<file path="config.mk">
export PLATFORM = ihp-sg13g2
export DESIGN_NAME = cdc_fifo_mmio
export DESIGN_NICKNAME = d
export VERILOG_FILES = /design/src/rtl/cdc_fifo_pkg.sv /design/src/rtl/sync_fifo.sv /design/src/rtl/cdc_fifo_mmio.sv
export SDC_FILE = /design/constraint.sdc
export NUM_CORES = 1
export LEC_CHECK = 0
export BUFFER_PORTS_ARGS = -buffer_cell sg13g2_buf_2
export CELL_PAD_IN_SITES_DETAIL_PLACEMENT = 1
export CELL_PAD_IN_SITES_GLOBAL_PLACEMENT = 2
export CORE_AREA = 20 20 273 276
export CTS_CLUSTER_DIAMETER = 60
export DETAILED_ROUTE_END_ITERATION = 10
export DIE_AREA = 0 0 293 296
export PLACE_DENSITY = 0.81
export SYNTH_ARGS = -nofsm -noshare
export SYNTH_HDL_FRONTEND = slang
export SYNTH_SLANG_ARGS = --single-unit
</file>
<file path="constraint.sdc">
create_clock -name clk_i -period 1.9 [get_ports clk_i]
set_input_delay 0.095 -clock clk_i [delete_from_list [all_inputs] [get_ports clk_i]]
set_output_delay 0.095 -clock clk_i [all_outputs]
set_load 0.05 [all_outputs]
</file>
<file path="src/rtl/cdc_fifo_pkg.sv">
// rtl/cdc_fifo_pkg.sv - register map, bit positions and CTRL layout for cdc_fifo_mmio
package cdc_fifo_pkg;

    localparam logic [1:0] REG_DATA   = 2'd0;
    localparam logic [1:0] REG_STATUS = 2'd1;
    localparam logic [1:0] REG_CTRL   = 2'd2;

    localparam int DATA_VALID_BIT = 8;

    localparam int ST_RX_EMPTY = 0;
    localparam int ST_RX_FULL  = 1;
    localparam int ST_TX_EMPTY = 2;
    localparam int ST_TX_FULL  = 3;
    localparam int ST_TX_DROP  = 4;
    localparam int ST_RX_CNT   = 8;
    localparam int ST_TX_CNT   = 16;

    localparam int CT_RX_IRQ_EN = 0;
    localparam int CT_TX_IRQ_EN = 1;
    localparam int CT_RX_FLUSH  = 2;
    localparam int CT_TX_FLUSH  = 3;
    localparam int CT_RX_THRESH = 8;
    localparam int CT_TX_THRESH = 16;

    typedef struct packed {
        logic [7:0] tx_thresh;
        logic [7:0] rx_thresh;
        logic       tx_irq_en;
        logic       rx_irq_en;
    } ctrl_t;

    localparam ctrl_t CTRL_RESET = '{tx_thresh: 8'd0, rx_thresh: 8'd1,
                                     tx_irq_en: 1'b0, rx_irq_en: 1'b0};

endpackage

</file>
<file path="src/rtl/sync_fifo.sv">
// rtl/sync_fifo.sv - first-word-fall-through FIFO with flush, count, full and empty
module sync_fifo #(
    parameter int WIDTH = 8,
    parameter int DEPTH = 16
) (
    input  logic             clk_i,
    input  logic             rstn_i,
    input  logic             push_i,
    input  logic [WIDTH-1:0] wdata_i,
    input  logic             pop_i,
    input  logic             flush_i,
    output logic [WIDTH-1:0] rdata_o,
    output logic [7:0]       count_o,
    output logic             full_o,
    output logic             empty_o
);

    localparam int AW = $clog2(DEPTH);
    localparam logic [AW-1:0] PTR_ONE = 1;
    localparam logic [AW:0]   CNT_ONE = 1;
    localparam logic [AW:0]   CNT_MAX = DEPTH;

    logic [WIDTH-1:0] mem_q [DEPTH];
    logic [AW-1:0]    wr_ptr_q, wr_ptr_d;
    logic [AW-1:0]    rd_ptr_q, rd_ptr_d;
    logic [AW:0]      count_q, count_d;
    logic             push_ok, pop_ok;

    assign empty_o = (count_q == '0);
    assign full_o  = (count_q == CNT_MAX);
    assign pop_ok  = pop_i && !empty_o;
    // A pop in the same cycle frees the slot, so a push into a full FIFO still lands.
    assign push_ok = push_i && (!full_o || pop_ok);

    always_comb begin
        wr_ptr_d = wr_ptr_q;
        rd_ptr_d = rd_ptr_q;
        count_d  = count_q;
        if (flush_i) begin
            wr_ptr_d = '0;
            rd_ptr_d = '0;
            count_d  = '0;
        end else begin
            if (push_ok) wr_ptr_d = wr_ptr_q + PTR_ONE;
            if (pop_ok)  rd_ptr_d = rd_ptr_q + PTR_ONE;
            case ({push_ok, pop_ok})
                2'b10:   count_d = count_q + CNT_ONE;
                2'b01:   count_d = count_q - CNT_ONE;
                default: count_d = count_q;
            endcase
        end
    end

    always_ff @(posedge clk_i) begin
        if (!rstn_i) begin
            wr_ptr_q <= '0;
            rd_ptr_q <= '0;
            count_q  <= '0;
        end else begin
            wr_ptr_q <= wr_ptr_d;
            rd_ptr_q <= rd_ptr_d;
            count_q  <= count_d;
        end
    end

    always_ff @(posedge clk_i) begin
        if (push_ok && !flush_i) mem_q[wr_ptr_q] <= wdata_i;
    end

    assign rdata_o = mem_q[rd_ptr_q];
    assign count_o = 8'(count_q);

endmodule

</file>
<file path="src/rtl/cdc_fifo_mmio.sv">
// rtl/cdc_fifo_mmio.sv - 32-bit register front end for TX/RX byte FIFOs toward USB_CDC
module cdc_fifo_mmio
    import cdc_fifo_pkg::*;
#(
    parameter int TX_DEPTH = 16,
    parameter int RX_DEPTH = 16
) (
    input  logic        clk_i,
    input  logic        rstn_i,
    input  logic        sel_i,
    input  logic        read_i,
    input  logic        write_i,
    input  logic [1:0]  addr_i,
    input  logic [31:0] data_i,
    output logic [31:0] data_o,
    output logic        rx_irq_o,
    output logic        tx_irq_o,
    output logic [7:0]  in_data_o,
    output logic        in_valid_o,
    input  logic        in_ready_i,
    input  logic [7:0]  out_data_i,
    input  logic        out_valid_i,
    output logic        out_ready_o
);

    ctrl_t       ctrl_q, ctrl_d;
    logic        tx_drop_q, tx_drop_d;
    logic [31:0] rdata_q, rdata_d;
    logic        rx_irq_q, rx_irq_d;
    logic        tx_irq_q, tx_irq_d;

    logic        wr_en, rd_en;
    logic        tx_push, tx_pop, tx_flush, tx_full, tx_empty;
    logic        rx_push, rx_pop, rx_flush, rx_full, rx_empty;
    logic [7:0]  tx_count, rx_count, rx_rdata, rx_thresh_eff;
    logic        unused_data;

    assign unused_data = ^data_i[31:24];

    // Read together with write is treated as a write only.
    assign wr_en = sel_i && write_i;
    assign rd_en = sel_i && read_i && !write_i;

    assign tx_push  = wr_en && (addr_i == REG_DATA);
    assign tx_pop   = in_valid_o && in_ready_i;
    assign tx_flush = wr_en && (addr_i == REG_CTRL) && data_i[CT_TX_FLUSH];
    assign rx_push  = out_valid_i && out_ready_o;
    assign rx_pop   = rd_en && (addr_i == REG_DATA) && !rx_empty;
    assign rx_flush = wr_en && (addr_i == REG_CTRL) && data_i[CT_RX_FLUSH];

    sync_fifo #(.WIDTH(8), .DEPTH(TX_DEPTH)) u_tx_fifo (
        .clk_i   (clk_i),
        .rstn_i  (rstn_i),
        .push_i  (tx_push),
        .wdata_i (data_i[7:0]),
        .pop_i   (tx_pop),
        .flush_i (tx_flush),
        .rdata_o (in_data_o),
        .count_o (tx_count),
        .full_o  (tx_full),
        .empty_o (tx_empty)
    );

    sync_fifo #(.WIDTH(8), .DEPTH(RX_DEPTH)) u_rx_fifo (
        .clk_i   (clk_i),
        .rstn_i  (rstn_i),
        .push_i  (rx_push),
        .wdata_i (out_data_i),
        .pop_i   (rx_pop),
        .flush_i (rx_flush),
        .rdata_o (rx_rdata),
        .count_o (rx_count),
        .full_o  (rx_full),
        .empty_o (rx_empty)
    );

    assign in_valid_o  = !tx_empty;
    assign out_ready_o = !rx_full;

    always_comb begin
        ctrl_d    = ctrl_q;
        tx_drop_d = tx_drop_q;
        if (wr_en && (addr_i == REG_CTRL)) begin
            ctrl_d.rx_irq_en = data_i[CT_RX_IRQ_EN];
            ctrl_d.tx_irq_en = data_i[CT_TX_IRQ_EN];
            ctrl_d.rx_thresh = data_i[CT_RX_THRESH +: 8];
            ctrl_d.tx_thresh = data_i[CT_TX_THRESH +: 8];
        end
        if (wr_en && (addr_i == REG_STATUS) && data_i[ST_TX_DROP]) tx_drop_d = 1'b0;
        if (tx_push && tx_full && !tx_pop) tx_drop_d = 1'b1;
    end

    always_comb begin
        rdata_d = rdata_q;
        if (rd_en) begin
            rdata_d = '0;
            case (addr_i)
                REG_DATA: begin
                    if (!rx_empty) begin
                        rdata_d[7:0]           = rx_rdata;
                        rdata_d[DATA_VALID_BIT] = 1'b1;
                    end
                end
                REG_STATUS: begin
                    rdata_d[ST_RX_EMPTY]     = rx_empty;
                    rdata_d[ST_RX_FULL]      = rx_full;
                    rdata_d[ST_TX_EMPTY]     = tx_empty;
                    rdata_d[ST_TX_FULL]      = tx_full;
                    rdata_d[ST_TX_DROP]      = tx_drop_q;
                    rdata_d[ST_RX_CNT +: 8]  = rx_count;
                    rdata_d[ST_TX_CNT +: 8]  = tx_count;
                end
                REG_CTRL: begin
                    rdata_d[CT_RX_IRQ_EN]     = ctrl_q.rx_irq_en;
                    rdata_d[CT_TX_IRQ_EN]     = ctrl_q.tx_irq_en;
                    rdata_d[CT_RX_THRESH +: 8] = ctrl_q.rx_thresh;
                    rdata_d[CT_TX_THRESH +: 8] = ctrl_q.tx_thresh;
                end
                default: rdata_d = '0;
            endcase
        end
    end

    // A zero RX threshold behaves as one so the IRQ never fires on an empty FIFO.
    assign rx_thresh_eff = (ctrl_q.rx_thresh == 8'd0) ? 8'd1 : ctrl_q.rx_thresh;

    always_comb begin
        rx_irq_d = ctrl_q.rx_irq_en && (rx_count >= rx_thresh_eff);
        tx_irq_d = ctrl_q.tx_irq_en && (tx_count <= ctrl_q.tx_thresh);
    end

    always_ff @(posedge clk_i) begin
        if (!rstn_i) begin
            ctrl_q    <= CTRL_RESET;
            tx_drop_q <= 1'b0;
            rdata_q   <= '0;
            rx_irq_q  <= 1'b0;
            tx_irq_q  <= 1'b0;
        end else begin
            ctrl_q    <= ctrl_d;
            tx_drop_q <= tx_drop_d;
            rdata_q   <= rdata_d;
            rx_irq_q  <= rx_irq_d;
            tx_irq_q  <= tx_irq_d;
        end
    end

    assign data_o   = rdata_q;
    assign rx_irq_o = rx_irq_q;
    assign tx_irq_o = tx_irq_q;

endmodule

</file>
# Word-level counts from Yosys, hierarchy flattened
# Memory sizes are Yosys's and may differ from the RTL's. A register that Yosys moved wholly into a read port is not among the register bits.
# Index checks and enable logic that the tools add are counted.
[op_classes]
addsub = 8
n_lt_le_gt_ge = 2
n_eq_ne = 8
muxes = 19
n_bitwise = 1
n_reduce_logical = 42
[ops]
columns = ["operator", "n"]
rows = [
  ["$pmux 15 s2", 1],
  ["$logic_and 1x1->1", 23],
  ["$pmux 5 s2", 2],
  ["$add 4x1->4 const B", 4],
  ["$mux 4", 4],
  ["$add 5x1->5 const B", 2],
  ["$eq 5x5->1 const B", 2],
  ["$logic_not 5->1", 2],
  ["$sub 5x1->5 const B", 2],
  ["$mux 9", 1],
  ["$ge 5x8->1", 1],
  ["$le 5x8->1", 1],
  ["$logic_not 1->1", 8],
  ["$logic_not 8->1", 1],
  ["$mux 8", 1],
  ["$eq 2x1->1 const B", 3],
  ["$eq 2x2->1 const B", 3],
  ["$mux 1", 6],
  ["$pmux 2 s3", 1],
  ["$pmux 3 s2", 1],
  ["$reduce_bool 2->1", 3],
  ["$reduce_or 2->1", 2],
  ["$mux 3", 1],
  ["$pmux 1 s3", 1],
  ["3 further kinds", 4],
]
[totals]
reg_bits = 71
ramBits = 256
in_bits = 49
out_inout_bits = 44
elab_cells = 96
memories = 2
[mem_list]
columns = ["name", "words", "word_bits", "read_ports", "rd_ports_with_merged_regs", "wr", "line_no", "rtl"]
rows = [
  ["u_rx_fifo.mem_q", 16, 8, 1, 1, 1, "sync_fifo.sv:23", "logic [WIDTH-1:0] mem_q [DEPTH];"],
  ["u_tx_fifo.mem_q", 16, 8, 1, 1, 1, "sync_fifo.sv:23", ""],
]

# Logic depth before layout (Yosys ltp)
# Gate-level depths: netlist of the first run.
[logic_depth]
depth_word = 10
ltp_mapped = 9
ltp_nobuf = 5

# By module
# A second synthesis of the first run with hierarchy kept.
[hier_totals]
hier_cells = 1249
hier_area_um2 = 29660.3
[modules_own_cells]
columns = ["mod", "n_inst", "cells_per_inst", "area_each_um2", "seq_area_each_um2"]
rows = [
  ["sync_fifo at u_tx_fifo", 1, 502, 12667.5, 7103.4],
  ["sync_fifo at u_rx_fifo", 1, 463, 12457.7, 7103.4],
  ["cdc_fifo_mmio", 1, 284, 4535.2, 2204.5],
]

# Worst setup path after synthesis of the first run
# No wires, ideal clock.
[synth_path]
path_kind = "register to register"
from = "register u_tx_fifo.count_q[0]"
to = "memory u_tx_fifo.mem_q[5][0]"
setup_time_ns = 0.122
arrival_time_ns = 1.286
path_slack_ns = 0.492
path_stages_with_launch = 10
n_path_buf = 4
period_less_slack_ns = 1.408
cell_sequence = "dfrbpq_1 -> buf_16 -> nor4_2 -> nand3_1 -> and2_1 -> buf_8 -> buf_16 -> nand3_1 -> buf_8 -> mux2_1"
[synth_between]
elab_chain_len = 9
elab_cells_between_ends = 11
classes_between = "eq/ne: 1; mux: 2; reduce/logical: 8"
[synth_lines]
columns = ["element", "line_no", "rtl"]
rows = [
  ["from (decl)", "sync_fifo.sv:26", "logic [AW:0] count_q, count_d;"],
  ["from (signal assigned)", "sync_fifo.sv:62", "count_q <= count_d;"],
  ["$logic_not 5->1", "sync_fifo.sv:29", "assign empty_o = (count_q == '0);"],
  ["$logic_not 1->1", "sync_fifo.sv:31, cdc_fifo_mmio.sv:77", ""],
  ["$logic_and 1x1->1", "cdc_fifo_mmio.sv:45", "assign tx_pop = in_valid_o && in_ready_i;"],
  ["$logic_and 1x1->1", "sync_fifo.sv:31", "assign pop_ok = pop_i && !empty_o;"],
  ["$logic_or 1x1->1 *", "sync_fifo.sv:33", "assign push_ok = push_i && (!full_o || pop_ok);"],
  ["$logic_and 1x1->1 *", "sync_fifo.sv:33", ""],
  ["$logic_and 1x1->1 *", "sync_fifo.sv:67", "if (push_ok && !flush_i) mem_q[wr_ptr_q] <= wdata_i;"],
  ["$mux 1 *", "sync_fifo.sv:67", ""],
  ["$mux 1 (not written as such) *", "sync_fifo.sv:67", ""],
  ["to (decl)", "sync_fifo.sv:23", ""],
]
# Mark *: on every way between the ends. The rest lies on a longest branch, timed or not.

==> results of run 1 <==
cell families after synthesis:
family,after synthesis,share of synthesized area
muxes,361,0.276
DFF,335,0.563
and+or+nand+nor,236,0.0705
buffers and inverters,153,0.0545
AOI/OAI and AO/OA,70,0.0258
xor gates and xnor gates,19,0.00946
other,2,0.000498
power breakdown:
group	switching (mW)	internal (mW)	total, mW
clock	2.16	4.18	6.34
sequential	0.195	10.2	10.4
combinational	0.841	0.758	1.60
stage by stage:
| step | total power, mW | std cells | instance area (um2) | setup slack [ns] | hold WS, ns |
|---|---|---|---|---|---|
| after floorplan | 11.7 | 1517 | 31600 | 0.492 | 0.212 |
| after global placement | 12.0 | 1572 | 31700 | 0.144 | 0.284 |
| after detailed placement | 12.0 | 1572 | 31700 | 0.103 | 0.292 |
| after CTS | 18.4 | 1655 | 34500 | 0.0987 | 0.00102 |
| after global routing | 18.8 | 1659 | 34600 | 0.0178 | 0.000428 |
| final | 18.3 | 1659 | 34600 | 0.175 | 0.0367 |
sequential cells by signal (all words and copies together) (netlist names), named ones only:
signal / count
u_rx_fifo.mem_q: 128
u_tx_fifo.wr_ptr_q: 4
u_tx_fifo.count_q: 5
ctrl_q: 18
data_o: 24
u_rx_fifo.rd_ptr_q: 4
tx_irq_o: 1
u_rx_fifo.wr_ptr_q: 4
u_tx_fifo.rd_ptr_q: 4
u_tx_fifo.mem_q: 128
u_rx_fifo.count_q: 5
tx_drop_q: 1
rx_irq_o: 1
area by class of cell:
type	instances	share of cell area
flip-flops and latches	335	0.475
multi-input cells	686	0.322
repair buffers	209	0.0544
tie cells	343	0.0720
clock buffers	60	0.0718
inverters	15	0.00242
clock inverters	11	0.00231
Yosys cell counts:
master | n | area, um2
a21o_1 | 5 | 63.5
nor4_1 | 9 | 98.0
buf_2 | 18 | 163
a221oi_1 | 16 | 232
tielo | 1 | 7.26
mux4_1 | 75 | 2860
nor4_2 | 2 | 43.5
nand3_1 | 38 | 345
o21ai_1 | 15 | 136
nand2_1 | 39 | 283
nand2b_1 | 10 | 90.7
inv_2 | 1 | 7.26
nor2_2 | 1 | 10.9
and4_1 | 1 | 14.5
nand4_1 | 12 | 131
inv_1 | 14 | 76.2
nor3_1 | 17 | 154
nor2b_1 | 12 | 109
and3_1 | 4 | 50.8
buf_1 | 89 | 646
and2_1 | 22 | 200
nor2_1 | 63 | 457
buf_8 | 17 | 401
tiehi | 1 | 7.26
or2_1 | 2 | 18.1
buf_16 | 3 | 136
mux2_1 | 286 | 5190
xor2_1 | 9 | 131
nand3b_1 | 4 | 50.8
xnor2_1 | 10 | 145
a22oi_1 | 6 | 65.1
buf_4 | 11 | 160
dfrbpq_1 | 335 | 16400
a21oi_1 | 28 | 254
how the worst min path moves through the flow:
| stage | to | slack, ns | depth (start not counted) |
|---|---|---|---|
| after floorplan | ctrl_q[13] | 0.21 | 2 |
| after global placement | data_o[13] | 0.28 | 2 |
| after detailed placement | data_o[15] | 0.29 | 2 |
| after CTS | data_o[8] | 0.001 | 3 |
| after global routing | ctrl_q[12] | 0.0004 | 3 |
| final | data_o[8] | 0.04 | 3 |
critical path, cell delays in order, from the launching register on:
cell	delay, ns
dfrbpq_1	0.37
buf_1	0.29
mux4_1	0.31
mux4_1	0.19
buf_2	0.14
per-layer routing:
layer   GRT usage  vias up  routed length (um)
Metal1          -     5173                   -
Metal2      0.204     4510               30100
Metal3      0.122       66               22100
Metal4          0        0                 567
Metal5          0        -                   0
==> results.py, run 1 <==
metrics = {
    "timing": {
        "tightest_slew_ns": 0.954,
        "fanout_violations": 0,
        "finClkSkew_ns": 0.0108,
        "slew_violations": 0,
        "rsz0062_at_grt": "no",
        "tns_ns": 0,
        "fmax_mhz": 580,
        "finalHoldViolCount": 0,
        "setup_viol": 0,
        "relSlewSlack": 0.619,
        "period_share": 0.908,
        "period_minus_slack_ns": 1.73,
    },
    "clocking": {
        "cts_resized": 0,
        "ctsHoldBuffers": 12,
        "cts_buffer_depth": 3,
        "ctsHtreeMaxLevel": 3,
        "cts_tree": "done",
        "clk_latency_ns": 0.32,
        "post-cts-setup-buffers": 0,
        "cts.sinks": 335,
        "cts_root_buf": "buf_8",
        "clk_pin_slew_ns": 0.03,
        "cts_made_buffers": 55,
    },
    "critical_path": {
        "r2r_slack_ns": 0.19,
        "cp.required_ns": 1.80,
        "cp_max_fo": 8,
        "r2r_cells": 6,
        "rr_endpoint": "u_rx_fifo.mem_q[11][0]",
        "timing.rr.start": "u_rx_fifo.count_q[0]",
        "cp-end-kind": "output pin",
        "cp-start-kind": "flop",
        "path_class": "reg2out",
        "setup.worst_path.end": "in_data_o[1]",
        "worstPathArrival_ns": 1.63,
    },
    "placement": {
        "hpwl_um": 39300,
        "routabilityCongestion": 0.470,
        "io_buffers": 76,
    },
    "power_and_ir_drop": {
        "power.leakage_nw": 1930,
        "pwr_density_cell_nw_per_um2": 529,
        "vdd_drop_max_uv": 8150,
    },
    "routing": {
        "drtPass1Iterations": 4,
        "drtIter0Drc": 385,
        "drc": 0,
        "wire_per_inst_um": 31.8,
        "ant_nets": 0,
        "wl_um": 52800,
        "viasPerCell": 5.88,
        "vias": 9749,
    },
    "logic_synthesis": {
        "netlist_area_um2": 29100,
        "syn_inst": 1176,
        "yosysWarnings": 1,
        "synth.avg_cell_area_um2": 24.8,
        "yosysUniqueCellTypes": 34,
        "yosys_register_bits": 335,
        "ys_seq_area_frac": 0.563,
    },
    "job": {
        "drv_cap": 0,
    },
    "floorplanning": {
        "chipHeight_um": 296,
        "pin_count": 93,
        "die-area_um2": 86700,
        "initial_core_util": 0.456,
        "coreArea_um2": 63900,
        "rows": 67,
        "nWellTaps": 0,
        "die_x_um": 293,
    },
    "cells_and_area": {
        "multi_input_area_um2": 11100,
        "nFillCells": 3755,
        "n_antenna_cell": 0,
        "fin_nets": 1694,
        "drive_above_1_share": 0.0995,
        "regArea_um2": 16400,
        "fin_util": 0.540,
        "area_delta_synth_final_pct": 18.6,
        "final_cell_mix": "dfrbpq_1 (335), tiehi (335), mux2_1 (286), buf_1 (99), buf_2 (87)",
    },
    "global_routing": {
        "grt_usage": 0.0796,
        "first_global_vias": 11000,
        "grt_pass1_wl_um": 80600,
        "antenna_found_initial": 0,
        "gr-total-overflow": 0,
        "grt_max_degree": 9,
    },
    "worst_hold_path": {
        "hp-start": "addr_i[0]",
        "hold_class": "in2reg",
    },
    "outcome": {
        "outcome": "finished clean",
    },
}
Note: power is estimated with default switching activity, not from simulation.
==> run 2, diff against run 1 <==
--- a/config.mk
+++ b/config.mk
@@ -8,10 +8,11 @@
 export BUFFER_PORTS_ARGS = -buffer_cell sg13g2_buf_2
 export CELL_PAD_IN_SITES_DETAIL_PLACEMENT = 1
 export CELL_PAD_IN_SITES_GLOBAL_PLACEMENT = 2
-export CORE_AREA = 20 20 273 276
+export CORE_AREA = 22 22 275 278
 export CTS_CLUSTER_DIAMETER = 60
+export CTS_CLUSTER_SIZE = 6
 export DETAILED_ROUTE_END_ITERATION = 10
-export DIE_AREA = 0 0 293 296
+export DIE_AREA = 0 0 297 300
 export PLACE_DENSITY = 0.81
 export SYNTH_ARGS = -nofsm -noshare
 export SYNTH_HDL_FRONTEND = slang
==> run 2 against run 1 <==
Effect of this change:
- the flow now finishes with violations (max-fanout violations)
- global-route usage up 0.17 points
- total power rose by 14%
- fmax decreased by 2.3%
- cell count is 3.1% higher
- largest cell class unchanged
- clock skew fell by 0.0022 ns
==> results.py, run 2 (synthesis results as in run 1) <==
metrics = {
    "outcome": {
        "outcome": "complete, but fails checks",
        "violations": "max-fanout violations",
    },
    "timing": {
        "period_minus_slack_ns": 1.76,
        "setup_viol": 0,
        "slew_violations": 0,
        "tns_ns": 0,
        "tightest_slew_ns": 0.929,
        "layout_setup_ws_ns": 0.135,
        "relSlewSlack": 0.630,
        "finClkSkew_ns": 0.00863,
        "fmax_mhz": 567,
        "worst_hold_slack_ns": 0.0583,
        "rsz0062_at_grt": "no",
        "finalHoldViolCount": 0,
        "period_share": 0.929,
        "fanout_violations": 1,
    },
    "power_and_ir_drop": {
        "fin_total_pwr_mw": 20.8,
        "vdd_drop_max_uv": 12600,
        "clkPwrFrac": 0.422,
        "intPower_mw": 17.2,
        "p_sw_mw": 3.61,
        "pwr_density_cell_nw_per_um2": 574,
        "combPwrFrac": 0.079,
        "power.leakage_nw": 1870,
        "seq_power_share": 0.500,
        "switching_share": 0.174,
    },
    "routing": {
        "wl_um": 55300,
        "drc": 0,
        "wl_metal4_um": 322,
        "drtPass1Iterations": 4,
        "route.metal3.wl_um": 22300,
        "drtIter0Drc": 425,
        "wl_metal2_um": 32700,
        "dr.max_layer_used": "Metal4",
        "ant_nets": 0,
        "viasPerCell": 5.78,
        "vias": 9887,
        "wire_per_inst_um": 32.3,
    },
    "floorplanning": {
        "rows": 67,
        "die-area_um2": 89100,
        "pin_count": 93,
        "die_x_um": 297,
        "nWellTaps": 0,
        "initial_core_util": 0.456,
        "coreArea_um2": 63900,
        "chipHeight_um": 300,
    },
    "clocking": {
        "cts_buffer_depth": 3,
        "clk_pin_slew_ns": 0.02,
        "cts_made_buffers": 76,
        "clk_latency_ns": 0.40,
        "cts_tree": "done",
        "cts_root_buf": "buf_8",
        "ctsHtreeMaxLevel": 4,
        "cts.sinks": 335,
    },
    "critical_path": {
        "path_class": "in2reg",
        "crit_path_cell_trace": "dlygate4sd3_1 -> buf_2 -> or2_1 -> nor2_2 -> and2_1 -> nand4_1 -> mux2_1",
        "critPathMaxStageDelay_ns": 0.78,
        "cp.required_ns": 2.17,
        "cp-end-kind": "flop",
        "cp-start-kind": "primary input",
        "worstPathArrival_ns": 2.04,
        "cp_max_fo": 8,
        "r2r_cells": 3,
        "crit_slowest_cell": "nand4_1",
    },
    "cells_and_area": {
        "fin_util": 0.566,
        "stdcell_count": 1710,
        "multi_input_area_um2": 11100,
        "final_cell_mix": "dfrbpq_1 (335), tiehi (335), mux2_1 (286), buf_1 (100), buf_2 (96)",
        "nFillCells": 3628,
        "regArea_um2": 16400,
        "area_delta_synth_final_pct": 24.1,
        "fin_nets": 1747,
        "drive_above_1_share": 0.113,
        "final_area_um2": 36200,
        "n_antenna_cell": 0,
    },
    "worst_hold_path": {
        "holdPathStages": 3,
        "hold_class": "in2reg",
    },
    "global_routing": {
        "grt_pass1_wl_um": 83400,
        "grt_usage": 0.0812,
        "grt_max_degree": 17,
        "first_global_vias": 11000,
        "antenna_found_initial": 0,
        "gr-total-overflow": 0,
    },
    "placement": {
        "placed_area_um2": 31800,
        "hpwl_um": 39700,
        "io_buffers": 76,
        "routabilityCongestion": 0.481,
        "post-place-cells": 1579,
        "place_ws_ns": 0.0335,
    },
    "job": {
        "drv_cap": 0,
    },
}
## run 2: cell types whose count changed in the layout (fill, tap and decap cells not counted), sizes merged
cell,previous run,this run
inv,26,23
dlygate4sd3,16,37
buf,253,286
## run 2: worst paths after layout
check	from	slack [ns]	to
max	addr_i[0]	0.14	u_tx_fifo.mem_q[14][6]
min	out_data_i[7]	0.06	u_rx_fifo.mem_q[7][7]
max reg2reg	u_tx_fifo.wr_ptr_q[3]	0.16	u_tx_fifo.mem_q[14][6]
min reg2reg	data_o[14]	0.30	data_o[14]
## run 2: power groups by stage
stage | sequential (mW) | clock, mW | combinational [mW]
finish | 10.4 | 8.76 | 1.64
global route | 10.4 | 9.12 | 1.78
CTS | 10.4 | 8.83 | 1.65
detailed placement | 10.5 | 0 | 1.59
global placement | 10.4 | 0 | 1.57
floorplan | 10.4 | 0 | 1.29
## run 2: critical path, delay by kind of cell
| kind | cells | cell delay, ns |
|---|---|---|
| buffers and inverters | 2 | 0.48 |
| multiplexers | 1 | 0.28 |
| AND/OR/NAND/NOR | 4 | 1.16 |
## run 2: per-layer routing
metal	vias to the layer above	track usage
Metal2	4539	0.217
Metal4	0	0
Metal1	5282	-
Metal5	-	0
Metal3	66	0.119
## run 2: repair_timing
| action | 4_1_cts | 5_1_grt |
|---|---|---|
| hold endpoints to repair | 63 | 0 |
| endpoints found under the setup margin | 0 | 20 |
| setup buffers | 0 | 4 |
| resized for setup | 0 | 2 |
| hold buffers | 37 | 0 |
## run 2: layout make-up
type | count | area share
clock buffers | 82 | 0.102
repair buffers | 241 | 0.0645
flip-flops and latches | 335 | 0.454
inverters | 15 | 0.00231
tie cells | 343 | 0.0688
multi-input cells | 686 | 0.308
clock inverters | 8 | 0.00160
==> run 3, diff against run 2 <==
--- a/config.mk
+++ b/config.mk
@@ -8,12 +8,12 @@
 export BUFFER_PORTS_ARGS = -buffer_cell sg13g2_buf_2
 export CELL_PAD_IN_SITES_DETAIL_PLACEMENT = 1
 export CELL_PAD_IN_SITES_GLOBAL_PLACEMENT = 2
-export CORE_AREA = 22 22 275 278
+export CORE_AREA = 22 22 293 296
 export CTS_CLUSTER_DIAMETER = 60
 export CTS_CLUSTER_SIZE = 6
 export DETAILED_ROUTE_END_ITERATION = 10
-export DIE_AREA = 0 0 297 300
-export PLACE_DENSITY = 0.81
+export DIE_AREA = 0 0 315 318
+export PLACE_DENSITY = 0.72
 export SYNTH_ARGS = -nofsm -noshare
 export SYNTH_HDL_FRONTEND = slang
 export SYNTH_SLANG_ARGS = --single-unit
==> run 3 against run 2 <==
Effect of this change:
- worst hold slack worse by 0.040 ns
- the run still ends with max-fanout violations unresolved
- clock skew is 0.0033 ns lower
- clock power hardly changed
- critical endpoint is now u_rx_fifo.mem_q[10][0]
- cell count is 0.76% lower
==> results.py, run 3 (synthesis results as in run 1) <==
metrics = {
    "clocking": {
        "cts_tree": "done",
        "clk_latency_ns": 0.40,
        "ctsHtreeMaxLevel": 4,
        "cts_made_buffers": 76,
        "cts.sinks": 335,
        "cts_root_buf": "buf_8",
        "cts_buffer_depth": 3,
        "clk_pin_slew_ns": 0.02,
    },
    "timing": {
        "finClkSkew_ns": 0.00530,
        "rsz0062_at_grt": "yes",
        "period_minus_slack_ns": 1.82,
        "tightest_slew_ns": 0.578,
        "finalHoldViolCount": 0,
        "fmax_mhz": 551,
        "worst_hold_slack_ns": 0.0184,
        "relSlewSlack": 0.770,
        "period_share": 0.956,
        "layout_setup_ws_ns": 0.0840,
        "setup_viol": 0,
        "slew_violations": 0,
        "fanout_violations": 1,
    },
    "critical_path": {
        "path_class": "reg2reg",
        "worstPathArrival_ns": 2.09,
        "cp_max_fo": 8,
        "cp-start-kind": "flop",
        "cp.required_ns": 2.18,
        "cp-end-kind": "flop",
        "r2r_slack_ns": 0.08,
    },
    "global_routing": {
        "first_global_vias": 11200,
        "grt_pass1_wl_um": 83400,
        "gr-total-overflow": 0,
        "grt_usage": 0.0719,
        "antenna_found_initial": 0,
        "grt_max_degree": 17,
    },
    "power_and_ir_drop": {
        "vdd_drop_max_uv": 5820,
        "switching_share": 0.172,
        "seq_power_share": 0.501,
        "combPwrFrac": 0.077,
        "p_sw_mw": 3.57,
        "power.leakage_nw": 2470,
        "clkPwrFrac": 0.422,
        "intPower_mw": 17.1,
        "pwr_density_cell_nw_per_um2": 575,
    },
    "routing": {
        "wl_um": 54800,
        "drtIter0Drc": 315,
        "drtPass1Iterations": 4,
        "wl_metal2_um": 31700,
        "vias": 9826,
        "wire_per_inst_um": 32.3,
        "route.metal3.wl_um": 22700,
        "ant_nets": 0,
        "wl_metal4_um": 384,
        "drc": 0,
        "viasPerCell": 5.79,
    },
    "floorplanning": {
        "die_x_um": 315,
        "pin_count": 93,
        "initial_core_util": 0.396,
        "die-area_um2": 100000,
        "coreArea_um2": 73700,
        "chipHeight_um": 318,
        "nWellTaps": 0,
        "rows": 72,
    },
    "outcome": {
        "violations": "max-fanout violations",
        "outcome": "complete, but fails checks",
    },
    "cells_and_area": {
        "n_antenna_cell": 0,
        "area_delta_synth_final_pct": 23.6,
        "regArea_um2": 16400,
        "multi_input_area_um2": 11100,
        "final_cell_mix": "tiehi (335), dfrbpq_1 (334), mux2_1 (286), buf_1 (100), buf_2 (89)",
        "stdcell_count": 1697,
        "fin_nets": 1733,
        "layout_commonest_cell": "tiehi",
        "nFillCells": 4457,
        "final_area_um2": 36000,
        "drive_above_1_share": 0.111,
    },
    "placement": {
        "placed_area_um2": 31700,
        "hpwl_um": 40100,
        "post-place-cells": 1573,
        "place_ws_ns": 0.110,
        "io_buffers": 76,
        "routabilityCongestion": 0.473,
    },
    "worst_hold_path": {
        "hold_class": "in2reg",
    },
    "job": {
        "drv_cap": 0,
    },
}
==> run 3: cell count changes in the layout (fill, tap and decap cells not counted), sizes merged <==
cell	delta
buf	-10
inv	+1
dlygate4sd3	-4
==> run 3: worst max-delay path: stages, from the launching register on <==
cell and delay [ns]:
dfrbpq_1 0.24, nor4_2 0.08, a21o_1 0.21, nor4_1 0.34, nand2_1 0.58, mux2_1 0.24
==> run 3: cell type report <==
cell class | instances | area share
timing repair buffer | 227 | 0.0596
tie | 343 | 0.0691
clock buffer | 82 | 0.102
clock inverter | 9 | 0.00171
inverter | 15 | 0.00232
sequential | 335 | 0.456
multi-input combinational | 686 | 0.309
==> run 3: metal layers <==
metal / track usage / share of wire
Metal3: 0.111 / 0.41
Metal2: 0.184 / 0.58
Metal4: 0 / 0.0070
Metal5: 0 / 0
==> run 3: timing repair <==
item                       4_1_cts  5_1_grt
hold buffers                    33        0
setup endpoints to repair        2       41
hold endpoints to repair        53        0
setup buffers                    0        1
gates resized for setup          0        5
==> run 3: power by group through the flow <==
stage / Combinational (mW) / Sequential, mW / Clock, mW
4_1_cts: 1.61 / 10.4 / 8.84
6_report: 1.60 / 10.4 / 8.75
3_5_place_dp: 1.55 / 10.4 / 0
2_1_floorplan: 1.29 / 10.4 / 0
5_1_grt: 1.74 / 10.4 / 9.11
3_3_place_gp: 1.54 / 10.4 / 0
==> run 3: path summary, 6_finish.rpt <==
| check | end | cells after the start | start |
|---|---|---|---|
| worst max register to register | u_rx_fifo.mem_q[10][0] | 5 | u_rx_fifo.count_q[0] |
| worst max-delay path | u_rx_fifo.mem_q[10][0] | 5 | u_rx_fifo.count_q[0] |
| worst min register to register | data_o[22] | 2 | data_o[22] |
| worst min-delay path | data_o[8] | 4 | addr_i[1] |
==> run 3: per-stage QoR <==
| stage | power, mW | utilization | TNS (ns) |
|---|---|---|---|
| finish | 20.7 | 0.489 | 0 |
| global route | 21.3 | 0.489 | -1.18 |
| CTS | 20.8 | 0.488 | -0.00267 |
| detailed placement | 12.0 | 0.430 | 0 |
| global placement | 12.0 | 0.430 | 0 |
| floorplan | 11.7 | - | 0 |
